<file path="src/rtl/fetch_unit_if.sv">
// fetch_unit_if: instruction-memory request/response bus
//   req/addr : fetch request and word address, driven by the fetch unit
//   ready    : response valid for the current request, driven by memory
//   rdata    : instruction word, valid with ready
interface fetch_unit_if;
    logic        req;
    logic [31:0] addr;
    logic        ready;
    logic [31:0] rdata;
    modport master (output req, addr, input ready, rdata);
    modport slave  (input req, addr, output ready, rdata);
endinterface

</file>
<file path="src/rtl/fetch_unit.sv">
// fetch_unit: instruction-fetch front end owning the PC and the IF/ID register
//   clk, rst         : clock, asynchronous active-high reset
//   imem             : instruction-memory bus (master side)
//   stall            : decode cannot accept, hold IF/ID
//   redirect, redirect_pc : taken branch, flush and refetch from target
//   if_valid, if_pc4, if_instr : IF/ID register contents
//   fetch_busy       : a request is on the bus (REQ or DRAIN)
module fetch_unit #(
    parameter logic [31:0] RESET_PC = 32'h0000_0000
) (
    input  logic        clk,
    input  logic        rst,
    fetch_unit_if.master imem,
    input  logic        stall,
    input  logic        redirect,
    input  logic [31:0] redirect_pc,
    output logic        if_valid,
    output logic [31:0] if_pc4,
    output logic [31:0] if_instr,
    output logic        fetch_busy
);
    typedef enum logic [1:0] {IDLE, REQ, DRAIN, FULL} state_t;
    state_t state, state_nx;
    logic [31:0] pc, tgt, pc4, rpc, skid_instr, skid_pc4;
    logic xfer, load, skid_load;
    assign pc4 = pc + 32'd4;
    assign rpc = redirect_pc & 32'hFFFF_FFFC;
    assign xfer = imem.req && imem.ready;
    // an empty IF/ID slot is always fillable, even under stall
    assign load = state == REQ && xfer && (!stall || !if_valid);
    assign skid_load = state == REQ && xfer && stall && if_valid;
    always_ff @(posedge clk or posedge rst) begin
        if (rst) state <= IDLE;
        else     state <= state_nx;
    end
    // a redirect with no completion must let the pending request finish first
    always_comb begin
        state_nx = state == IDLE  ? REQ :
                   state == REQ   ? (redirect ? (xfer ? REQ : DRAIN) : (skid_load ? FULL : REQ)) :
                   state == DRAIN ? (!redirect && xfer ? REQ : DRAIN) :
                                    (redirect || !stall ? REQ : FULL);
    end
    always_comb begin
        imem.req   = state == REQ || state == DRAIN;
        imem.addr  = pc & 32'hFFFF_FFFC;
        fetch_busy = state == REQ || state == DRAIN;
    end
    always_ff @(posedge clk or posedge rst) begin
        if (rst) begin
            pc         <= RESET_PC;
            tgt        <= '0;
            skid_instr <= '0;
            skid_pc4   <= '0;
            if_valid   <= 1'b0;
            if_pc4     <= '0;
            if_instr   <= '0;
        end else if (redirect) begin
            if_valid <= 1'b0;
            // keep the address stable while a request is still pending
            if (state == DRAIN || (state == REQ && !xfer)) tgt <= rpc;
            else                                           pc  <= rpc;
        end else begin
            if (load) begin
                if_valid <= 1'b1;
                if_instr <= imem.rdata;
                if_pc4   <= pc4;
            end else if (state == FULL && !stall) begin
                if_valid <= 1'b1;
                if_instr <= skid_instr;
                if_pc4   <= skid_pc4;
            end else if (!stall) begin
                if_valid <= 1'b0;
            end
            if (skid_load) begin
                skid_instr <= imem.rdata;
                skid_pc4   <= pc4;
            end
            if (state == REQ && xfer)   pc <= pc4;
            if (state == DRAIN && xfer) pc <= tgt;
        end
    end
endmodule

</file>
<file path="src/flat_wrapper.sv">
// flat-port wrapper written by rule: the top's interface ports become plain ports
module fetch_unit_flat 
#(
    parameter logic [31:0] RESET_PC = 32'h0000_0000
)
  (clk, rst, stall, redirect, redirect_pc, if_valid, if_pc4, if_instr, fetch_busy, imem_req, imem_addr, imem_ready, imem_rdata);
  fetch_unit_if imem_i ();
  input  logic clk;
  input  logic rst;
  input  logic stall;
  input  logic redirect;
  input  logic [31:0] redirect_pc;
  output logic if_valid;
  output logic [31:0] if_pc4;
  output logic [31:0] if_instr;
  output logic fetch_busy;
  output wire logic [$bits(imem_i.req)-1:0] imem_req;
  output wire logic [$bits(imem_i.addr)-1:0] imem_addr;
  input wire logic [$bits(imem_i.ready)-1:0] imem_ready;
  input wire logic [$bits(imem_i.rdata)-1:0] imem_rdata;
  assign imem_req = imem_i.req;
  assign imem_addr = imem_i.addr;
  assign imem_i.ready = imem_ready;
  assign imem_i.rdata = imem_rdata;
  fetch_unit #(.RESET_PC(RESET_PC)) u_core (.clk(clk), .rst(rst), .imem(imem_i), .stall(stall), .redirect(redirect), .redirect_pc(redirect_pc), .if_valid(if_valid), .if_pc4(if_pc4), .if_instr(if_instr), .fetch_busy(fetch_busy));
endmodule
</file>
<file path="config.mk">
export PLATFORM = asap7
export DESIGN_NAME = fetch_unit_flat
export DESIGN_NICKNAME = d
export VERILOG_FILES = /design/src/rtl/fetch_unit_if.sv /design/src/rtl/fetch_unit.sv /design/src/flat_wrapper.sv
export SDC_FILE = /design/constraint.sdc
export NUM_CORES = 1
export LEC_CHECK = 0
export BUFFER_PORTS_ARGS = -buffer_cell BUFx2_ASAP7_75t_R
export CAP_MARGIN = 5
export CORE_ASPECT_RATIO = 0.8
export CORE_MARGIN = 1.5
export CORE_UTILIZATION = 58
export CORNER = WC
export CTS_BUF_LIST = BUFx4_ASAP7_75t_R
export DETAILED_ROUTE_END_ITERATION = 10
export PLACE_DENSITY = 0.91
export RECOVER_POWER = 25
export SLEW_MARGIN = 0
export SYNTH_ARGS = -nofsm -noshare
export SYNTH_HDL_FRONTEND = slang
export SYNTH_SLANG_ARGS = --single-unit
</file>
<file path="constraint.sdc">
# times in ps, capacitances in fF
create_clock -name clk -period 1210 [get_ports clk]
set_clock_uncertainty 5 [all_clocks]
set_input_delay 181.5 -clock clk [delete_from_list [all_inputs] [get_ports clk]]
set_output_delay 181.5 -clock clk [all_outputs]
set_load 0.5 [all_outputs]
</file>
<file path="asap7_excerpts/config.mk">
# Some lines of asap7/config.mk
# A value set with ?= is a default, which the design's own settings replace.
export DONT_USE_CELLS          = *x1p*_ASAP7* *xp*_ASAP7*
export DONT_USE_CELLS          += SDF* ICG*
export IO_PLACER_H             ?= M4
export IO_PLACER_V             ?= M5
export PLACE_DENSITY ?= 0.60
export MIN_ROUTING_LAYER       ?= M2
export MIN_CLK_ROUTING_LAYER   ?= M4
export MAX_ROUTING_LAYER       ?= M7
</file>
<file path="asap7_excerpts/tech.lef">
# Some lines of asap7/lef/asap7_tech_1x_201209.lef
LAYER M2
  TYPE ROUTING ;
  DIRECTION HORIZONTAL ;
  WIDTH 0.018 ;
  PITCH 0.045 0.036 ;
END M2
LAYER M3
  TYPE ROUTING ;
  DIRECTION VERTICAL ;
  PITCH 0.036 ;
  WIDTH 0.018 ;
END M3
LAYER M4
  TYPE ROUTING ;
  DIRECTION HORIZONTAL ;
  PITCH 0.048 ;
  WIDTH 0.024 ;
END M4
LAYER M5
  TYPE ROUTING ;
  DIRECTION VERTICAL ;
  PITCH 0.048 ;
  WIDTH 0.024 ;
END M5
LAYER M6
  TYPE ROUTING ;
  DIRECTION HORIZONTAL ;
  PITCH 0.064 ;
  WIDTH 0.032 ;
END M6
LAYER M7
  TYPE ROUTING ;
  DIRECTION VERTICAL ;
  PITCH 0.064 ;
  WIDTH 0.032 ;
  TYPE ROUTING ;
  DIRECTION VERTICAL ;
END M7
# Some lines of asap7/lef/asap7sc7p5t_28_R_1x_220121a.lef
SITE asap7sc7p5t
  CLASS CORE ;
  SIZE 0.054 BY 0.270 ;
END asap7sc7p5t
</file>
<file path="asap7_excerpts/setRC.tcl">
# Some lines of asap7/setRC.tcl
# kohm/um and fF/um, for estimates until the routed wires are extracted.
set_layer_rc -layer M2 -resistance 4.62311E-02 -capacitance 1.84542E-01
set_layer_rc -layer M3 -resistance 3.63251E-02 -capacitance 1.53955E-01
set_layer_rc -layer M4 -resistance 2.03083E-02 -capacitance 1.89434E-01
set_layer_rc -layer M5 -resistance 1.93005E-02 -capacitance 1.71593E-01
set_layer_rc -layer M6 -resistance 1.18619E-02 -capacitance 1.76146E-01
set_layer_rc -layer M7 -resistance 1.25311E-02 -capacitance 1.47030E-01
set_wire_rc -signal -resistance 3.23151E-02 -capacitance 1.73323E-01
set_wire_rc -clock -resistance 5.13971E-02 -capacitance 1.44549E-01
</file>
<file path="asap7_excerpts/cells.lib">
/* An excerpt, not the whole library; the values are those that the flow read. It holds, for a
   selection of cell families, the type with the most instances after synthesis of the first run. It
   also covers part of the worst setup path after layout of the first run. Some of that path's arcs
   have their delay table, with only the index points near the path's slews and loads. Of an arc's
   conditions, only those that set its delay on the path are kept. Further tables are examples, with
   their first few index points only. All files have the units and conditions of the first. Other
   cells, attributes and tables are omitted. */
/* asap7/lib/NLDM/asap7sc7p5t_AO_RVT_SS_nldm_211120.lib.gz */
library (asap7sc7p5t_AO_RVT_SS_nldm_211120) {
  delay_model : table_lookup;
  capacitive_load_unit (1,ff);
  leakage_power_unit : "1pW";
  time_unit : "1ps";
  voltage_unit : "1V";
  nom_temperature : 100;
  nom_voltage : 0.63;
  operating_conditions (PVT_0P63V_100C) {
    process : 1;
    temperature : 100;
    voltage : 0.63;
  }
  lu_table_template (delay_template_7x7_x1) {
    variable_1 : input_net_transition;
    variable_2 : total_output_net_capacitance;
  }
  power_lut_template (power_template_7x7_x1) {
    variable_1 : input_transition_time;
    variable_2 : total_output_net_capacitance;
  }
  cell (AO21x1_ASAP7_75t_R) {
    area : 0.08748;
    leakage_power () {
      value : 1595.57;
    }
    pin (Y) {
      direction : output;
      function : "(A1 * A2) + (B)";
      timing () {
        related_pin : "B";
        timing_sense : positive_unate;
        timing_type : combinational;
        when : "(!A1 * A2)";
        cell_rise (delay_template_7x7_x1) {
          index_1 ("20, 40");
          index_2 ("0.72, 1.44");
          values ( \
            "25.0036, 29.9268", \
            "30.6768, 35.6699" \
          );
        }
      }
      internal_power () {
        related_pin : "B";
        when : "(!A1 * !A2)";
        rise_power (power_template_7x7_x1) {
          index_1 ("5, 10");
          index_2 ("0.72, 1.44, 2.88");
          values ( \
            "0.0825674, 0.085276, 0.087346", \
            "0.0801757, 0.0829891, 0.0852547" \
          );
        }
      }
    }
    pin (A1) {
      direction : input;
      capacitance : 0.514506;
      rise_capacitance : 0.514506;
      fall_capacitance : 0.50706;
    }
    pin (A2) {
      direction : input;
      capacitance : 0.528252;
      rise_capacitance : 0.528014;
      fall_capacitance : 0.528252;
    }
    pin (B) {
      direction : input;
      capacitance : 0.529141;
      rise_capacitance : 0.525341;
      fall_capacitance : 0.529141;
    }
  }
}
/* asap7/lib/NLDM/asap7sc7p5t_INVBUF_RVT_SS_nldm_220122.lib.gz */
library (asap7sc7p5t_INVBUF_RVT_SS_nldm_211120) {
  cell (INVx1_ASAP7_75t_R) {
    area : 0.04374;
    leakage_power () {
      value : 707.158;
    }
    pin (Y) {
      direction : output;
      function : "!A";
    }
    pin (A) {
      direction : input;
      capacitance : 0.578766;
      rise_capacitance : 0.578766;
      fall_capacitance : 0.578112;
    }
  }
}
/* asap7/lib/NLDM/asap7sc7p5t_OA_RVT_SS_nldm_211120.lib.gz */
library (asap7sc7p5t_OA_RVT_SS_nldm_211120) {
  lu_table_template (delay_template_7x7_x1) {
    variable_1 : input_net_transition;
    variable_2 : total_output_net_capacitance;
  }
  cell (OA211x2_ASAP7_75t_R) {
    area : 0.11664;
    pin (Y) {
      direction : output;
      function : "(A1 * B * C) + (A2 * B * C)";
      timing () {
        related_pin : "C";
        timing_sense : positive_unate;
        timing_type : combinational;
        when : "(A1 * !A2 * B)";
        cell_fall (delay_template_7x7_x1) {
          index_1 ("80, 160");
          index_2 ("23.04, 46.08, 92.16");
          values ( \
            "145.398, 201.957, 313.974", \
            "173.081, 229.576, 341.516" \
          );
        }
      }
    }
    pin (A1) {
      direction : input;
      capacitance : 0.452518;
      rise_capacitance : 0.450054;
      fall_capacitance : 0.452518;
    }
    pin (A2) {
      direction : input;
      capacitance : 0.481403;
      rise_capacitance : 0.481403;
      fall_capacitance : 0.480953;
    }
    pin (B) {
      direction : input;
      capacitance : 0.364942;
      rise_capacitance : 0.364942;
      fall_capacitance : 0.359935;
    }
    pin (C) {
      direction : input;
      capacitance : 0.375156;
      rise_capacitance : 0.375156;
      fall_capacitance : 0.368269;
    }
  }
}
/* asap7/lib/NLDM/asap7sc7p5t_SEQ_RVT_SS_nldm_220123.lib */
library (asap7sc7p5t_SEQ_RVT_SS_nldm_220123) {
  lu_table_template (delay_template_7x7) {
    variable_1 : input_net_transition;
    variable_2 : total_output_net_capacitance;
  }
  power_lut_template (passive_power_template_7x1) {
    variable_1 : input_transition_time;
  }
  cell (DFFASRHQNx1_ASAP7_75t_R) {
    area : 0.37908;
    leakage_power () {
      value : 4004.39;
    }
    pin (QN) {
      direction : output;
      function : "IQN";
      timing () {
        related_pin : "CLK";
        timing_sense : non_unate;
        timing_type : rising_edge;
        cell_rise (delay_template_7x7) {
          index_1 ("20, 40, 80, 160");
          index_2 ("2.88, 5.76, 11.52");
          values ( \
            "102.605, 124.919, 163.711", \
            "109.524, 131.846, 170.7", \
            "120.426, 142.748, 181.592", \
            "135.837, 158.144, 196.988" \
          );
        }
      }
    }
    pin (CLK) {
      direction : input;
      capacitance : 0.433982;
      rise_capacitance : 0.433982;
      fall_capacitance : 0.433396;
      internal_power () {
        when : "(!D * !RESETN * !SETN * !QN)";
        rise_power (passive_power_template_7x1) {
          index_1 ("5, 10");
          values ( \
            "0.212268, 0.210696" \
          );
        }
      }
    }
    pin (D) {
      direction : input;
      capacitance : 0.527811;
      rise_capacitance : 0.527811;
      fall_capacitance : 0.521693;
    }
    pin (RESETN) {
      direction : input;
      capacitance : 0.704025;
      rise_capacitance : 0.704025;
      fall_capacitance : 0.701066;
    }
    pin (SETN) {
      direction : input;
      capacitance : 1.02641;
      rise_capacitance : 1.02641;
      fall_capacitance : 1.0259;
    }
    ff (IQN,IQNN) {
      clear : "!SETN";
      clocked_on : "CLK";
      next_state : "!D";
      preset : "!RESETN";
    }
  }
}
/* asap7/lib/NLDM/asap7sc7p5t_SIMPLE_RVT_SS_nldm_211120.lib.gz */
library (asap7sc7p5t_SIMPLE_RVT_SS_nldm_211120) {
  lu_table_template (delay_template_7x7_x1) {
    variable_1 : input_net_transition;
    variable_2 : total_output_net_capacitance;
  }
  cell (NAND2x1_ASAP7_75t_R) {
    area : 0.08748;
    pin (Y) {
      direction : output;
      function : "(!A) + (!B)";
      timing () {
        related_pin : "B";
        timing_sense : negative_unate;
        timing_type : combinational;
        cell_rise (delay_template_7x7_x1) {
          index_1 ("160, 320");
          index_2 ("11.52, 23.04");
          values ( \
            "140.36, 213.306", \
            "192.036, 275.345" \
          );
        }
      }
    }
    pin (A) {
      direction : input;
      capacitance : 0.924899;
      rise_capacitance : 0.924899;
      fall_capacitance : 0.89242;
    }
    pin (B) {
      direction : input;
      capacitance : 0.924444;
      rise_capacitance : 0.924352;
      fall_capacitance : 0.924444;
    }
  }
}
</file>
[Yosys cells after proc, flatten, opt, wreduce, memory -nomap -nowiden]
Index checks and enable logic that the tools add are counted.
Operators by class
  bitwise operators: 1
  $add $sub $neg: 1
  equality and inequality tests: 5
  reduce and logical (&&, ||, !) cells: 24
  $lt $le $gt $ge: 0
  $mul: 0
  shift-type cells: 0
  muxes and demuxes: 20
  div/mod/pow operators: 0
Operators by type and width (count)
  $mux W32: 8
  $add A32 B3 Y32 const B: 1
  $mux W2: 8
  $logic_and A1 B1 Y1: 9
  $reduce_and A2 Y1: 4
  $eq A2 B2 Y1 const B: 2
  $logic_not A1 Y1: 4
  $logic_or A1 B1 Y1: 4
  $mux W1: 4
  $ne A4 B1 Y1 const B: 1
  $reduce_bool A3 Y1: 1
  $eq A2 B1 Y1 const B: 1
  $logic_not A2 Y1: 1
  $ne A2 B2 Y1 const B: 1
  $reduce_bool A2 Y1: 1
  $not A1 Y1: 1
Word-level totals
  flip-flop bits (word level): 193
  output and inout bits: 99
  bits in read-only memories: 0
  bits in latches: 0
  bits in writable memories: 0
  memories: 0
  input port bits: 69
  logic and storage cells: 59

[Longest topological paths before layout]
Gate-level depths: netlist of the first run.
  depth in word-level cells: 10
  gate-level depth with buffers: 9
  depth with buffers taken out: 5

[Least setup slack after synthesis of the first run]
OpenSTA, ideal clock, no wires.
  kind: in2reg
  start point: in redirect
  end point: reg u_core.pc[12]
  setup slack: 633.4 ps
  stages on the path: 8
  buffers on the path: 4
  data required time: 1170.0 ps
  library setup time: 35.0 ps
  arrival time: 536.6 ps
  cells stage by stage: BUFx4f > INVx1 > AND3x1 > OA31x2 > BUFx2 > BUFx2 > BUFx2 > AO21x1
On the way
  cells in the longest elaborated chain, start to end: 2
  elaborated cells on any way between the ends: 4
  classes of those cells: eq/ne (1); mux (1); reduce/logical (2)
Ends and longest elaborated chain
  start: declaration: RTL line flat_wrapper.sv:11  | input logic redirect;
  $ne A2 B2 Y1 (no line) or $reduce_bool A3 Y1 (tied branches)
  $reduce_and A2 Y1 (no line)
  end signal: assignment: RTL line fetch_unit.sv:61  | else pc <= rpc;
  end signal: assignment: RTL line fetch_unit.sv:78  | if (state == REQ && xfer) pc <= pc4;
  end signal: assignment: RTL line fetch_unit.sv:79  | if (state == DRAIN && xfer) pc <= tgt;
  end: declaration: RTL line fetch_unit.sv:24  | logic [31:0] pc, tgt, pc4, rpc, skid_instr, skid_pc4;
Several ways; a longest one is shown, not always the timed one.
A chain may end at the register's enable or synchronous reset.

[Final worst setup path of the first run]
  start point: reg u_core.state[0]
  end point: reg u_core.if_instr[13]
On the way
  cells in the longest elaborated chain, start to end: 7
  elaborated cells on any way between the ends: 11
  classes of those cells: eq/ne (3); mux (1); reduce/logical (7)
Ends and longest elaborated chain
  start: declaration: RTL line fetch_unit.sv:23  | state_t state, state_nx;
  start signal: assignment: RTL line fetch_unit.sv:34  | else state <= state_nx;
  $eq A2 B1 Y1 or $eq A2 B2 Y1 (tied branches): RTL line fetch_unit.sv:30, fetch_unit.sv:44
  $logic_or A1 B1 Y1: RTL line fetch_unit.sv:44  | imem.req = state == REQ || state == DRAIN;
  $logic_and A1 B1 Y1: RTL line fetch_unit.sv:28  | assign xfer = imem.req && imem.ready;
  $logic_and A1 B1 Y1 (2 in series): RTL line fetch_unit.sv:30  | assign load = state == REQ && xfer && (!stall || !if_valid);
  $reduce_bool A2 Y1 (no line)
  $reduce_and A2 Y1 (no line)
  end signal: assignment: RTL line fetch_unit.sv:65  | if_instr <= imem.rdata;
  end signal: assignment: RTL line fetch_unit.sv:69  | if_instr <= skid_instr;
  end: declaration: RTL line fetch_unit.sv:19  | output logic [31:0] if_instr,
Several ways; a longest one is shown, not always the timed one.

[Cells and area after synthesis of the first run, for the excerpt's cell types]
Instances and area
  DFFASRHQNx1: count 187, area of all instances 70.888 um^2
  INVx1: count 163, area of all instances 7.130 um^2
  AO21x1: count 110, area of all instances 9.623 um^2
  OA211x2: count 69, area of all instances 8.048 um^2
  NAND2x1: count 64, area of all instances 5.599 um^2
  types not in the excerpt (38): count 484, area of all instances 50.607 um^2
  total: count 1077, area of all instances 151.894 um^2

[Slew, load and delay along the final worst setup path of the first run]
Loads are pin plus wire capacitance. Wire resistance can move a delay away from a plain table lookup.
Launch
  kind: reg2reg
  launch clock arrival: 114.2 ps
Arcs
  DFFASRHQNx1: arc CLK -> QN, edge in and out rise -> rise, wire delay to the input 0.0 ps, slew at the input 41.9 ps, load capacitance 9.36 fF, cell delay 155.6 ps, arrival at the output 269.8 ps
  INVx1: arc A -> Y, edge in and out rise -> fall, wire delay to the input 2.3 ps, slew at the input 157.2 ps, load capacitance 10.63 fF, cell delay 111.7 ps, arrival at the output 383.7 ps
  OA211x2: arc C -> Y, edge in and out fall -> fall, wire delay to the input 1.0 ps, slew at the input 144.9 ps, load capacitance 34.20 fF, cell delay 186.7 ps, arrival at the output 571.4 ps
  NAND2x1: arc B -> Y, edge in and out fall -> rise, wire delay to the input 14.9 ps, slew at the input 208.4 ps, load capacitance 15.63 fF, cell delay 180.7 ps, arrival at the output 767.1 ps
  BUFx2: arc A -> Y, edge in and out rise -> rise, wire delay to the input 3.5 ps, slew at the input 266.5 ps, load capacitance 19.73 fF, cell delay 131.8 ps, arrival at the output 902.4 ps
  OA211x2: arc A2 -> Y, edge in and out rise -> rise, wire delay to the input 7.1 ps, slew at the input 159.0 ps, load capacitance 0.75 fF, cell delay 68.9 ps, arrival at the output 978.4 ps
  AO21x1: arc B -> Y, edge in and out rise -> rise, wire delay to the input 0.1 ps, slew at the input 22.2 ps, load capacitance 0.86 fF, cell delay 26.6 ps, arrival at the output 1005.0 ps
At the end point
  arrival time: 1005.1 ps
  data required time: 1290.5 ps
  setup slack: 285.4 ps

==> key figures, run 1 <==
Die
  – Core region area: about 260 µm²
  – Initial Utilization: 58.9%
  – Site Rows: 53
  – Ports: 168
  – Die height: around 17 µm
  – Die Area: between 300 and 400 µm²
  – Chip width: around 21 µm

Timing
  – Setup WS post-layout: ~290 ps
  – Setup TNS: 0 ps
  – RSZ-0062 raised after global routing: no
  – Max-slew violations: 192
  – Setup violations, final: 0
  – Fmax: 1080 MHz
  – Relative slew slack: -157%
  – Worst Max-Slew Pin Slew: 821 ps
  – Final period utilization: between 70% and 80%
  – Hold Worst Slack: 76.5 ps
  – Fin. Hold Viols: 0
  – Post-route minimum period: roughly 900 ps

Synthesis
  – Mapped Area: 152 µm²
  – Unique masters post-synth: 43
  – Number of synthesized register bits: between 150 and 200
  – Largest area contributor in the synthesized netlist: DFFASRHQNx1
  – Syn_area_per_cell: between 0.1 and 0.15 µm²
  – Synth area leaders: DFFASRHQNx1, AO21x1, OA21x2
  – Seq/Total Area, Yosys: between 40% and 50%
  – Share of synthesized registers carrying an async set or reset: between 90% and 100%
  – Predominant post-synthesis flop cell: DFFASRHQNx1
  – Top-area cell type share of the netlist area: 46.7%
  – Synth warn: 1
  – Post-Syn Instances: 1077

Final layout
  – Most frequent cells in the layout: DFFASRHQNx1, TIEHIx1, BUFx2
  – Utilization after layout: around two thirds
  – Fraction of layout cells with a size suffix above 1: 34.7%
  – Non-Filler Instances: approximately 1500
  – Area grow syn2layout: 12.8%
  – Nets: about 1400
  – Ant diodes: 0

Place
  – GP Congestion: about 0.57
  – I/O Buffers: 161
  – Placed Cells: between 1000 and 1500
  – Setup WS pre-CTS: roughly 320 ps
  – Post-detail-place hpwl: roughly 2400 µm

Detailed routing
  – Drt via density: between 7 and 8
  – DRT Wirelength: ~3400 µm
  – Drt first pass iters: 5
  – Vias: 11200
  – Antenna viol nets, final: 0
  – Iter 0 DRT Violations: between 400 and 500
  – WL/cell: about 2.3 µm
  – # DRC: 0

Pwr
  – Switch share: 34.7%
  – Clock power frac: around an eighth
  – Combinational Power Share: between 40% and 50%
  – P_int: just over 0.4 mW
  – Pwr dens: about 3600 nW/µm²
  – Share of power burned in registers: between 40 and 50%
  – Sw Pwr: approximately 0.22 mW
  – Leak Pwr: ~1500 nW
  – VDD IR max: roughly 1100 µV

Worst setup path
  – Worst Path Arrival: ~1000 ps
  – Critical Path RT: 1290 ps
  – Crit Path Category: flop to flop
  – Crit path max fanout: between 40 and 50
  – Startpoint types: flop
  – Crit. End Element: flop

GRT
  – Pin count of the biggest net entering global routing: 78
  – GRT Overall Usage: a little over a tenth
  – Busiest grt layer: M2
  – M4 usage: 3.82%
  – GR Layer Usage M3: 20.4%
  – M2 usage: a little over a quarter
  – Vias in the first global route: just under 10000
  – Total grt overflow: 0
  – Global-route wire length before repair: 5220 µm

Hold path
  – Worst hold path type: flop to flop

Clock tree
  – Sink Count: approximately 190
  – Post-CTS Hold Fix Bufs: 0
  – H-tree lvl count: 4
  – Post-CTS setup buffer count: 0
  – Post_cts resized: 0
  – Clock slew at reported path FFs: between 40 and 50 ps
  – Root cell of the clock tree: BUFx4
  – TritonCTS buffer count: 17
  – Buffer levels on the longest clock path: 2
  – Skew-Pair Late Insertion Delay: ~120 ps
  – CTS tree: done

Outcome
  – Status: complete, but fails checks
  – Violated checks: max-capacitance violations, max-slew violations

Flow run
  – Max-cap viol count: 1
synthesized netlist by cell type (all sizes together), types with 7 or more instances:
library cell and count:
OA211 69, XNOR2 21, OR3 45, AND2 32
DFFASRHQN 187, OR5 7, BUF 102, AOI21 23
OR4 24, INV 163, NAND2 64, OAI21 15
AOI22 14, AND3 15, OA21 84, AO21 110
NOR2 7, OR2 43
sequential cells by signal, summed over array words and instances, names as in the netlist:
signal             count
u_core.tgt            30
u_core.state           2
u_core.if_instr       32
u_core.if_pc4         30
u_core.pc             30
u_core.skid_pc4       30
u_core.skid_instr     32
u_core.if_valid        1
critical path, stage by stage (launching register included):
cell and delay, ps:
DFFASRHQNx1 156, INVx1 112, OA211x2 187, NAND2x1 181
BUFx2 132, OA211x2 69, AO21x1 27
cell type report:
| type | instances | area (µm²) |
|---|---|---|
| Tie cell | 191 | 8.35 |
| Clock inverter | 15 | 1.63 |
| Sequential cell | 187 | 70.9 |
| Tap cell | 106 | 3.09 |
| Clock buffer | 17 | 1.74 |
| Fill cell | 1309 | 86.8 |
| Inverter | 163 | 7.14 |
| Multi-Input combinational cell | 623 | 65.8 |
| Timing Repair Buffer | 173 | 12.6 |
per-stage QoR:
stage                     area, µm²  total power [mW]
after floorplan                 160             0.491
after global placement          168             0.543
after detailed placement        168             0.549
after CTS                       171             0.622
after global routing            171             0.645
final                           171             0.622
logic make-up after synthesis:
kind of cell | share of synthesized area (%)
simple gates | 14.9
flops | 46.7
buf+inv | 9.94
other cells | 0.0576
compound gates | 26.1
xor+xnor | 2.39
power groups by stage:
stage / combinational [mW] / clock, mW / sequential (mW)
after global routing: 0.273 / 0.0806 / 0.292
after CTS: 0.259 / 0.0762 / 0.287
after floorplan: 0.209 / 0 / 0.282
after detailed placement: 0.258 / 0 / 0.291
after global placement: 0.254 / 0 / 0.289
final: 0.258 / 0.0759 / 0.288
layer usage:
layer / vias to the layer above / wire length, µm
M1: 3969 / -
M6: 0 / 0
M3: 1095 / 1570
M2: 6081 / 1140
M7: - / 0
M4: 104 / 572
M5: 0 / 75
path summary, 6_finish.rpt:
path | from | cells past startpoint | endpoint | slack, ps
setup / recovery | u_core.state[0] | 6 | u_core.if_instr[13] | 285
hold / removal | u_core.skid_pc4[15] | 1 | u_core.skid_pc4[15] | 76
setup reg to reg | u_core.state[0] | 6 | u_core.if_instr[13] | 285
hold reg to reg | u_core.skid_pc4[15] | 1 | u_core.skid_pc4[15] | 76
max in group asynchronous | rst | 3 | u_core.skid_instr[28] | 408
min in group asynchronous | rst | 2 | u_core.tgt[2] | 282
(Power assumes the default switching activity.)
==> inputs of run 2 (changes only) <==
==> constraint.sdc (replaced) <==
# times in ps, capacitances in fF
create_clock -name clk -period 950 [get_ports clk]
set_clock_uncertainty 5 [all_clocks]
set_input_delay 142.5 -clock clk [delete_from_list [all_inputs] [get_ports clk]]
set_output_delay 142.5 -clock clk [all_outputs]
set_load 0.5 [all_outputs]
==> key figures, run 2 (synthesis results as in run 1) <==
Outcome
  – Status: complete, but fails checks
  – Violated checks: max-slew violations

Worst setup path
  – Crit Path Category: flop to flop
  – Worst Path Arrival: 835 ps (-170 ps)
  – Critical path's most frequent cell: OA211x2
  – CP peak stage delay: 151 ps (-36 ps)
  – Crit-path cells: INVx1 > OA211x2 > NAND2x1 > BUFx5 > OA211x2 > AO21x1
  – Crit. End Element: flop
  – Slowest-stage cell, CP: DFFASRHQNx1
  – Critical Path RT: 1034 ps (-256 ps)
  – Largest delay share family, worst path: buffers and inverters
  – Crit path max fanout: 25 (-44%)
  – WP buf/inv: 2 (unchanged)
  – Startpoint types: flop

Timing
  – Fin. Hold Viols: 0 (unchanged)
  – Setup TNS: 0 ps (unchanged)
  – Final period utilization: 79.0% (+2.6 points)
  – Relative slew slack: -46.3% (+110 points)
  – Fmax: 1330 MHz (+23%)
  – RSZ-0062 raised after global routing: no
  – Worst Max-Slew Pin Slew: 468 ps (-353 ps)
  – Setup violations, final: 0 (unchanged)
  – Max-slew violations: 68 (-65%)
  – Post-route minimum period: 751 ps (-174 ps)

Final layout
  – Utilization after layout: 66.6% (+0.26 points)
  – Area grow syn2layout: 13.2%
  – Largest regs: u_core.if_instr: 32 flops, u_core.skid_instr: 32 flops
  – Fillers: 1274 (-2.7%)
  – Fraction of layout cells with a size suffix above 1: 35.0% (+0.26 points)
  – Multi-input gate area: 65.8 µm² (unchanged)
  – Nets: 1429 (+0.28%)
  – FF/Latch Area: 70.9 µm² (unchanged)
  – Most frequent cells in the layout: DFFASRHQNx1, TIEHIx1, BUFx2
  – Final instance area: 172 µm² (+0.39%)
  – Ant diodes: 0 (unchanged)

GRT
  – Total grt overflow: 0 (unchanged)
  – M2 usage: 27.3% (+0.44 points)
  – M4 usage: 3.97% (+0.16 points)
  – Vias in the first global route: 9801 (-0.32%)
  – Busiest grt layer: M2
  – GRT Overall Usage: 10.9% (+0.077 points)
  – Global-route wire length before repair: 5240 µm (+0.42%)
  – Pin count of the biggest net entering global routing: 91 (+17%)
  – GR Layer Usage M3: 20.5% (+0.033 points)

Pwr
  – Leak Pwr: 1510 nW (+0.94%)
  – VDD IR max: 1530 µV (+39%)
  – Pwr dens: 4640 nW/µm² (+28%)

Detailed routing
  – Antenna viol nets, final: 0 (unchanged)
  – Vias: 11300 (+0.80%)
  – WL/cell: 2.28 µm (+0.26%)
  – Drt first pass iters: 4 (-1)
  – Iter 0 DRT Violations: 362 (-11%)
  – # DRC: 0 (unchanged)
  – Drt via density: 7.67 (+0.53%)
  – DRT Wirelength: 3370 µm (+0.54%)

Clock tree
  – Post_cts resized: 0 (unchanged)
  – Sink Count: 187 (unchanged)
  – H-tree lvl count: 4 (unchanged)
  – Buffer levels on the longest clock path: 2 (unchanged)
  – Root cell of the clock tree: BUFx4
  – Skew-Pair Late Insertion Delay: 119 ps (+2 ps)
  – CTS tree: done
  – Clock slew at reported path FFs: 48 ps (+2 ps)
  – Post-CTS Hold Fix Bufs: 0 (unchanged)
  – Post-CTS setup buffer count: 0 (unchanged)
  – TritonCTS buffer count: 17 (unchanged)

Die
  – Chip width: 21.1 µm (unchanged)
  – Die Area: 369 µm² (unchanged)
  – Core region area: 258 µm² (unchanged)
  – Site Rows: 53 (unchanged)
  – Ports: 168 (unchanged)
  – Die height: 17.5 µm (unchanged)
  – Initial Utilization: 58.9% (unchanged)

Place
  – Post-detail-place hpwl: 2380 µm (+0.55%)
  – Post-placement cell area: 168 µm² (+0.24%)
  – I/O Buffers: 161 (unchanged)
  – GP Congestion: 0.566 (+0.16%)

Flow run
  – Max-cap viol count: 0 (-1)

Hold path
  – Worst hold path type: input port to flop
[run 2: cell count changes in the layout (fill, tap and decap cells not counted), moves of 2 or more]
| cell | before | now |
|---|---|---|
| BUFx2 | 171 | 174 |
| INVx2 | 6 | 2 |
| INVx4 | 5 | 3 |
| INVx5 | 0 | 6 |
[run 2: where the power goes]
part	switching, mW	internal (mW)	leakage (nW)	total, mW
sequential	0.0599	0.306	468	0.366
clock	0.0687	0.0327	51.6	0.101
combinational	0.151	0.178	986	0.330
[run 2: through the flow]
step	hold slack, ps	worst slack (ps)	std cells	power (mW)
3_5_place_dp	78.0	219	1447	0.700
4_1_cts	44.0	210	1479	0.798
6_report	46.4	199	1479	0.798
2_1_floorplan	73.5	366	1266	0.623
3_3_place_gp	76.0	226	1447	0.693
5_1_grt	36.3	172	1479	0.826
[run 2: cell type report]
type / count / area share, %
clock buffer: 17 / 1.01
clock inverter: 15 / 1.07
inverter: 163 / 4.20
multi-input combinational: 623 / 38.3
sequential: 187 / 41.2
tap: 106 / 1.80
tie: 191 / 4.86
timing repair buffer: 177 / 7.58
[run 2: worst paths after layout]
path	start	endpoint	slack, ps	cells past startpoint
worst min-delay path	redirect_pc[6]	u_core.tgt[6]	46	2
worst max-delay path	u_core.state[0]	u_core.if_instr[27]	199	6
min in group asynchronous	rst	u_core.pc[5]	60	2
max in group asynchronous	rst	u_core.if_instr[25]	548	3
worst min register to register	u_core.if_pc4[12]	u_core.if_pc4[12]	77	1
worst max register to register	u_core.state[0]	u_core.if_instr[27]	199	6
[run 2: metal layers]
metal	routed length [µm]	up-vias
M7	0	-
M6	0	0
M5	67	0
M4	591	103
M3	1550	1151
M2	1170	6107
M1	-	3978
==> inputs of run 3 (changes only) <==
--- a/config.mk
+++ b/config.mk
@@ -5,15 +5,16 @@
 export SDC_FILE = /design/constraint.sdc
 export NUM_CORES = 1
 export LEC_CHECK = 0
+export ABC_AREA = 1
 export BUFFER_PORTS_ARGS = -buffer_cell BUFx2_ASAP7_75t_R
 export CAP_MARGIN = 5
 export CORE_ASPECT_RATIO = 0.8
 export CORE_MARGIN = 1.5
-export CORE_UTILIZATION = 58
+export CORE_UTILIZATION = 54
 export CORNER = WC
 export CTS_BUF_LIST = BUFx4_ASAP7_75t_R
 export DETAILED_ROUTE_END_ITERATION = 10
-export PLACE_DENSITY = 0.91
+export PLACE_DENSITY = 0.89
 export RECOVER_POWER = 25
 export SLEW_MARGIN = 0
 export SYNTH_ARGS = -nofsm -noshare
==> constraint.sdc (replaced) <==
# times in ps, capacitances in fF
create_clock -name clk -period 640 [get_ports clk]
set_clock_uncertainty 5 [all_clocks]
set_input_delay 96 -clock clk [delete_from_list [all_inputs] [get_ports clk]]
set_output_delay 96 -clock clk [all_outputs]
set_load 0.5 [all_outputs]
==> key figures, run 3 <==
Synthesis
  – Seq/Total Area, Yosys: 46.8% (+0.15 points)
  – Unique masters post-synth: 28 (-35%)
  – Post-synth top cells: NOR2x1, AO21x1, DFFASRHQNx1, INVx1, OAI21x1
  – Share of synthesized registers carrying an async set or reset: 100% (unchanged)
  – Synth area leaders: DFFASRHQNx1, NOR2x1, AO21x1
  – Largest area contributor in the synthesized netlist: DFFASRHQNx1
  – Post-Syn Instances: 1092 (+1.4%)
  – Cell with the most instances after synthesis: NOR2x1
  – Mapped Area: 151 µm² (-0.33%)
  – Synth warn: 1 (unchanged)
  – Predominant post-synthesis flop cell: DFFASRHQNx1
  – Top-area cell type share of the netlist area: 46.8% (+0.15 points)
  – Number of synthesized register bits: 187 (unchanged)
  – Syn_area_per_cell: 0.139 µm² (-1.7%)

Clock tree
  – Skew-Pair Late Insertion Delay: 119 ps (about the same)
  – Post_cts resized: 0 (unchanged)
  – Post-CTS setup buffer count: 0 (unchanged)
  – H-tree lvl count: 4 (unchanged)
  – Root cell of the clock tree: BUFx4
  – CTS tree: done
  – Sink Count: 187 (unchanged)
  – TritonCTS buffer count: 17 (unchanged)
  – Clock slew at reported path FFs: 45 ps (-3 ps)
  – Buffer levels on the longest clock path: 2 (unchanged)

Pwr
  – Pwr dens: 7950 nW/µm² (+71%)
  – Leak Pwr: 1530 nW (+1.8%)
  – Share of power burned in registers: 41.0% (-4.9 points)
  – Switch share: 39.2% (+4.1 points)
  – Combinational Power Share: 48.8% (+7.4 points)
  – Sw Pwr: 0.558 mW (+100%)
  – P_int: 0.865 mW (+67%)
  – VDD IR max: 2420 µV (+58%)
  – Clock power frac: 10.2% (-2.5 points)

Timing
  – Setup violations, final: 0 (unchanged)
  – Post-route minimum period: 584 ps (-167 ps)
  – Setup TNS: 0 ps (unchanged)
  – Worst Max-Slew Pin Slew: 255 ps (-214 ps)
  – Fmax: 1710 MHz (+29%)
  – Fin. Hold Viols: 0 (unchanged)
  – Max-slew violations: 0 (-100%)
  – Relative slew slack: 20.5% (+67 points)
  – RSZ-0062 raised after global routing: no
  – Final period utilization: 91.2% (+12 points)

Final layout
  – Most frequent cells in the layout: NOR2x1, BUFx2, AO21x1
  – Final instance area: 179 µm² (+4.2%)
  – Largest regs: u_core.if_instr: 32 flops, u_core.skid_instr: 32 flops
  – Area grow syn2layout: 18.4%
  – Commonest non-fill, non-tap cell in the layout: NOR2x1
  – Fraction of layout cells with a size suffix above 1: 22.6% (-12 points)
  – Nets: 1545 (+8.1%)
  – Ant diodes: 0 (unchanged)

GRT
  – Pin count of the biggest net entering global routing: 76 (-16%)
  – Vias in the first global route: 9463 (-3.4%)
  – GRT Overall Usage: 9.58% (-1.3 points)
  – Global-route wire length before repair: 4920 µm (-6.1%)
  – Total grt overflow: 0 (unchanged)

Die
  – Chip width: 21.7 µm (+3.0%)
  – Die height: 18.0 µm (+2.9%)
  – Initial Utilization: 54.6% (-4.3 points)
  – Ports: 168 (unchanged)
  – Core region area: 277 µm² (+7.5%)
  – Die Area: 390 µm² (+5.9%)
  – Site Rows: 55 (+3.8%)

Detailed routing
  – Vias: 10900 (-4.0%)
  – Drt first pass iters: 4 (unchanged)
  – Antenna viol nets, final: 0 (unchanged)
  – # DRC: 0 (unchanged)
  – Drt via density: 6.81 (-11%)
  – Iter 0 DRT Violations: 260 (-28%)
  – WL/cell: 1.95 µm (-14%)
  – DRT Wirelength: 3120 µm (-7.4%)

Worst setup path
  – Crit Path Category: flop to flop
  – R2r startpoint: u_core.state[1]
  – Reg-to-Reg End: u_core.if_instr[4]
  – Crit path max fanout: 49 (+96%)
  – CP peak stage delay: 125 ps (-26 ps)
  – R2r setup slk: 56 ps (-143 ps)
  – R2R depth: 10 (+4)
  – Slowest-stage cell, CP: DFFASRHQNx1
  – Startpoint types: flop
  – Crit-path cells: INVx2 > NOR2x2 > NAND2x2 > NOR2x2 > AO21x1 > NAND2x1 > BUFx6f > BUFx6f > NOR2x1 > AO21x1
  – Worst setup path endpoint: u_core.if_instr[4]
  – Worst Path Arrival: 687 ps (-148 ps)
  – Critical Path RT: 743 ps (-291 ps)
  – Critical path startpoint: u_core.state[1]
  – Crit. End Element: flop

Place
  – Post-detail-place hpwl: 2270 µm (-4.3%)
  – GP Congestion: 0.577 (+2.0%)
  – Post-placement cell area: 171 µm² (+1.8%)
  – I/O Buffers: 161 (unchanged)

Hold path
  – Worst hold path type: input port to flop
  – Worst hold start: imem_rdata[11]

Outcome
  – Status: finished clean

Flow run
  – Max-cap viol count: 0 (unchanged)
[run 3: changes by cell type after synthesis, moves of 18 or more]
cell	delta
XOR2x2	+23
OR2x2	-41
OR4x1	-18
OAI21x1	+69
OR3x1	-43
BUFx2	-39
AO21x1	+92
AND2x2	-18
INVx1	-51
OA21x2	-75
OA211x2	-68
NOR2x1	+238
[run 3: worst min path at each step]
stage,depth (start not counted),to
6_report,3,u_core.skid_instr[11]
5_1_grt,3,u_core.skid_instr[14]
4_1_cts,2,u_core.tgt[11]
3_5_place_dp,1,u_core.pc[4]
3_3_place_gp,1,u_core.pc[4]
2_1_floorplan,1,u_core.pc[4]
[run 3: kinds of logic (layout without fill, tap and decap cells)]
logic type / Yosys count / count (layout) / synth area share, %
other: 2 / 191 / 0.0578
AO/OA/AOI/OAI: 344 / 344 / 22.9
flip-flops: 187 / 187 / 46.8
XOR/XNOR: 24 / 24 / 2.54
buffers and inverters: 183 / 391 / 6.98
AND/OR/NAND/NOR: 352 / 352 / 20.7
[run 3: cell type report]
type | instances | area [µm²]
clock buffers | 21 | 2.14
clock inverters | 11 | 1.09
fillers | 1317 | 98.2
inverters | 116 | 5.31
multi-input cells | 720 | 69.9
flip-flops and latches | 187 | 70.9
well taps | 110 | 3.21
tie cells | 191 | 8.35
repair buffers | 243 | 18.4
[run 3: power by group through the flow]
stage	combinational [mW]	clock (mW)	sequential [mW]
detailed placement	0.690	0	0.592
global route	0.736	0.154	0.592
floorplan	0.548	0	0.580
global placement	0.679	0	0.588
CTS	0.695	0.146	0.583
finish	0.695	0.146	0.584
[run 3: critical path: cells and delay by family, from the launching register on]
family	cells	cell delay (ps)
AOI/OAI and AO/OA	2	84
buffers and inverters	3	138
and+or+nand+nor	5	182
DFF	1	125
[run 3: stage by stage]
step / std cells / setup WS (ps) / hold slack [ps] / power, mW / util [%]
final: 1599 / 56.4 / 26.7 / 1.42 / 64.6
after global routing: 1599 / 46.1 / 15.8 / 1.48 / 64.6
after CTS: 1558 / 71.5 / 0.115 / 1.42 / 63.5
after detailed placement: 1504 / 78.0 / 89.6 / 1.28 / 61.8
after global placement: 1504 / 90.8 / 87.1 / 1.27 / 61.8
after floorplan: 1281 / 103 / 83.1 / 1.13 / -
[run 3: what timing repair did]
item | 4_1_cts | 5_1_grt
hold endpoints to repair | 22 | 62
hold buffers | 22 | 41
setup endpoints to repair | 0 | 0
[run 3: metal layers]
layer / track usage [%] / routed length (µm) / vias up
M1: - / - / 4048
M2: 23.8 / 1140 / 5924
M3: 18.0 / 1460 / 790
M4: 3.18 / 424 / 122
M5: 2.20 / 96 / 0
M6: 0 / 0 / 0
M7: 0 / 0 / -
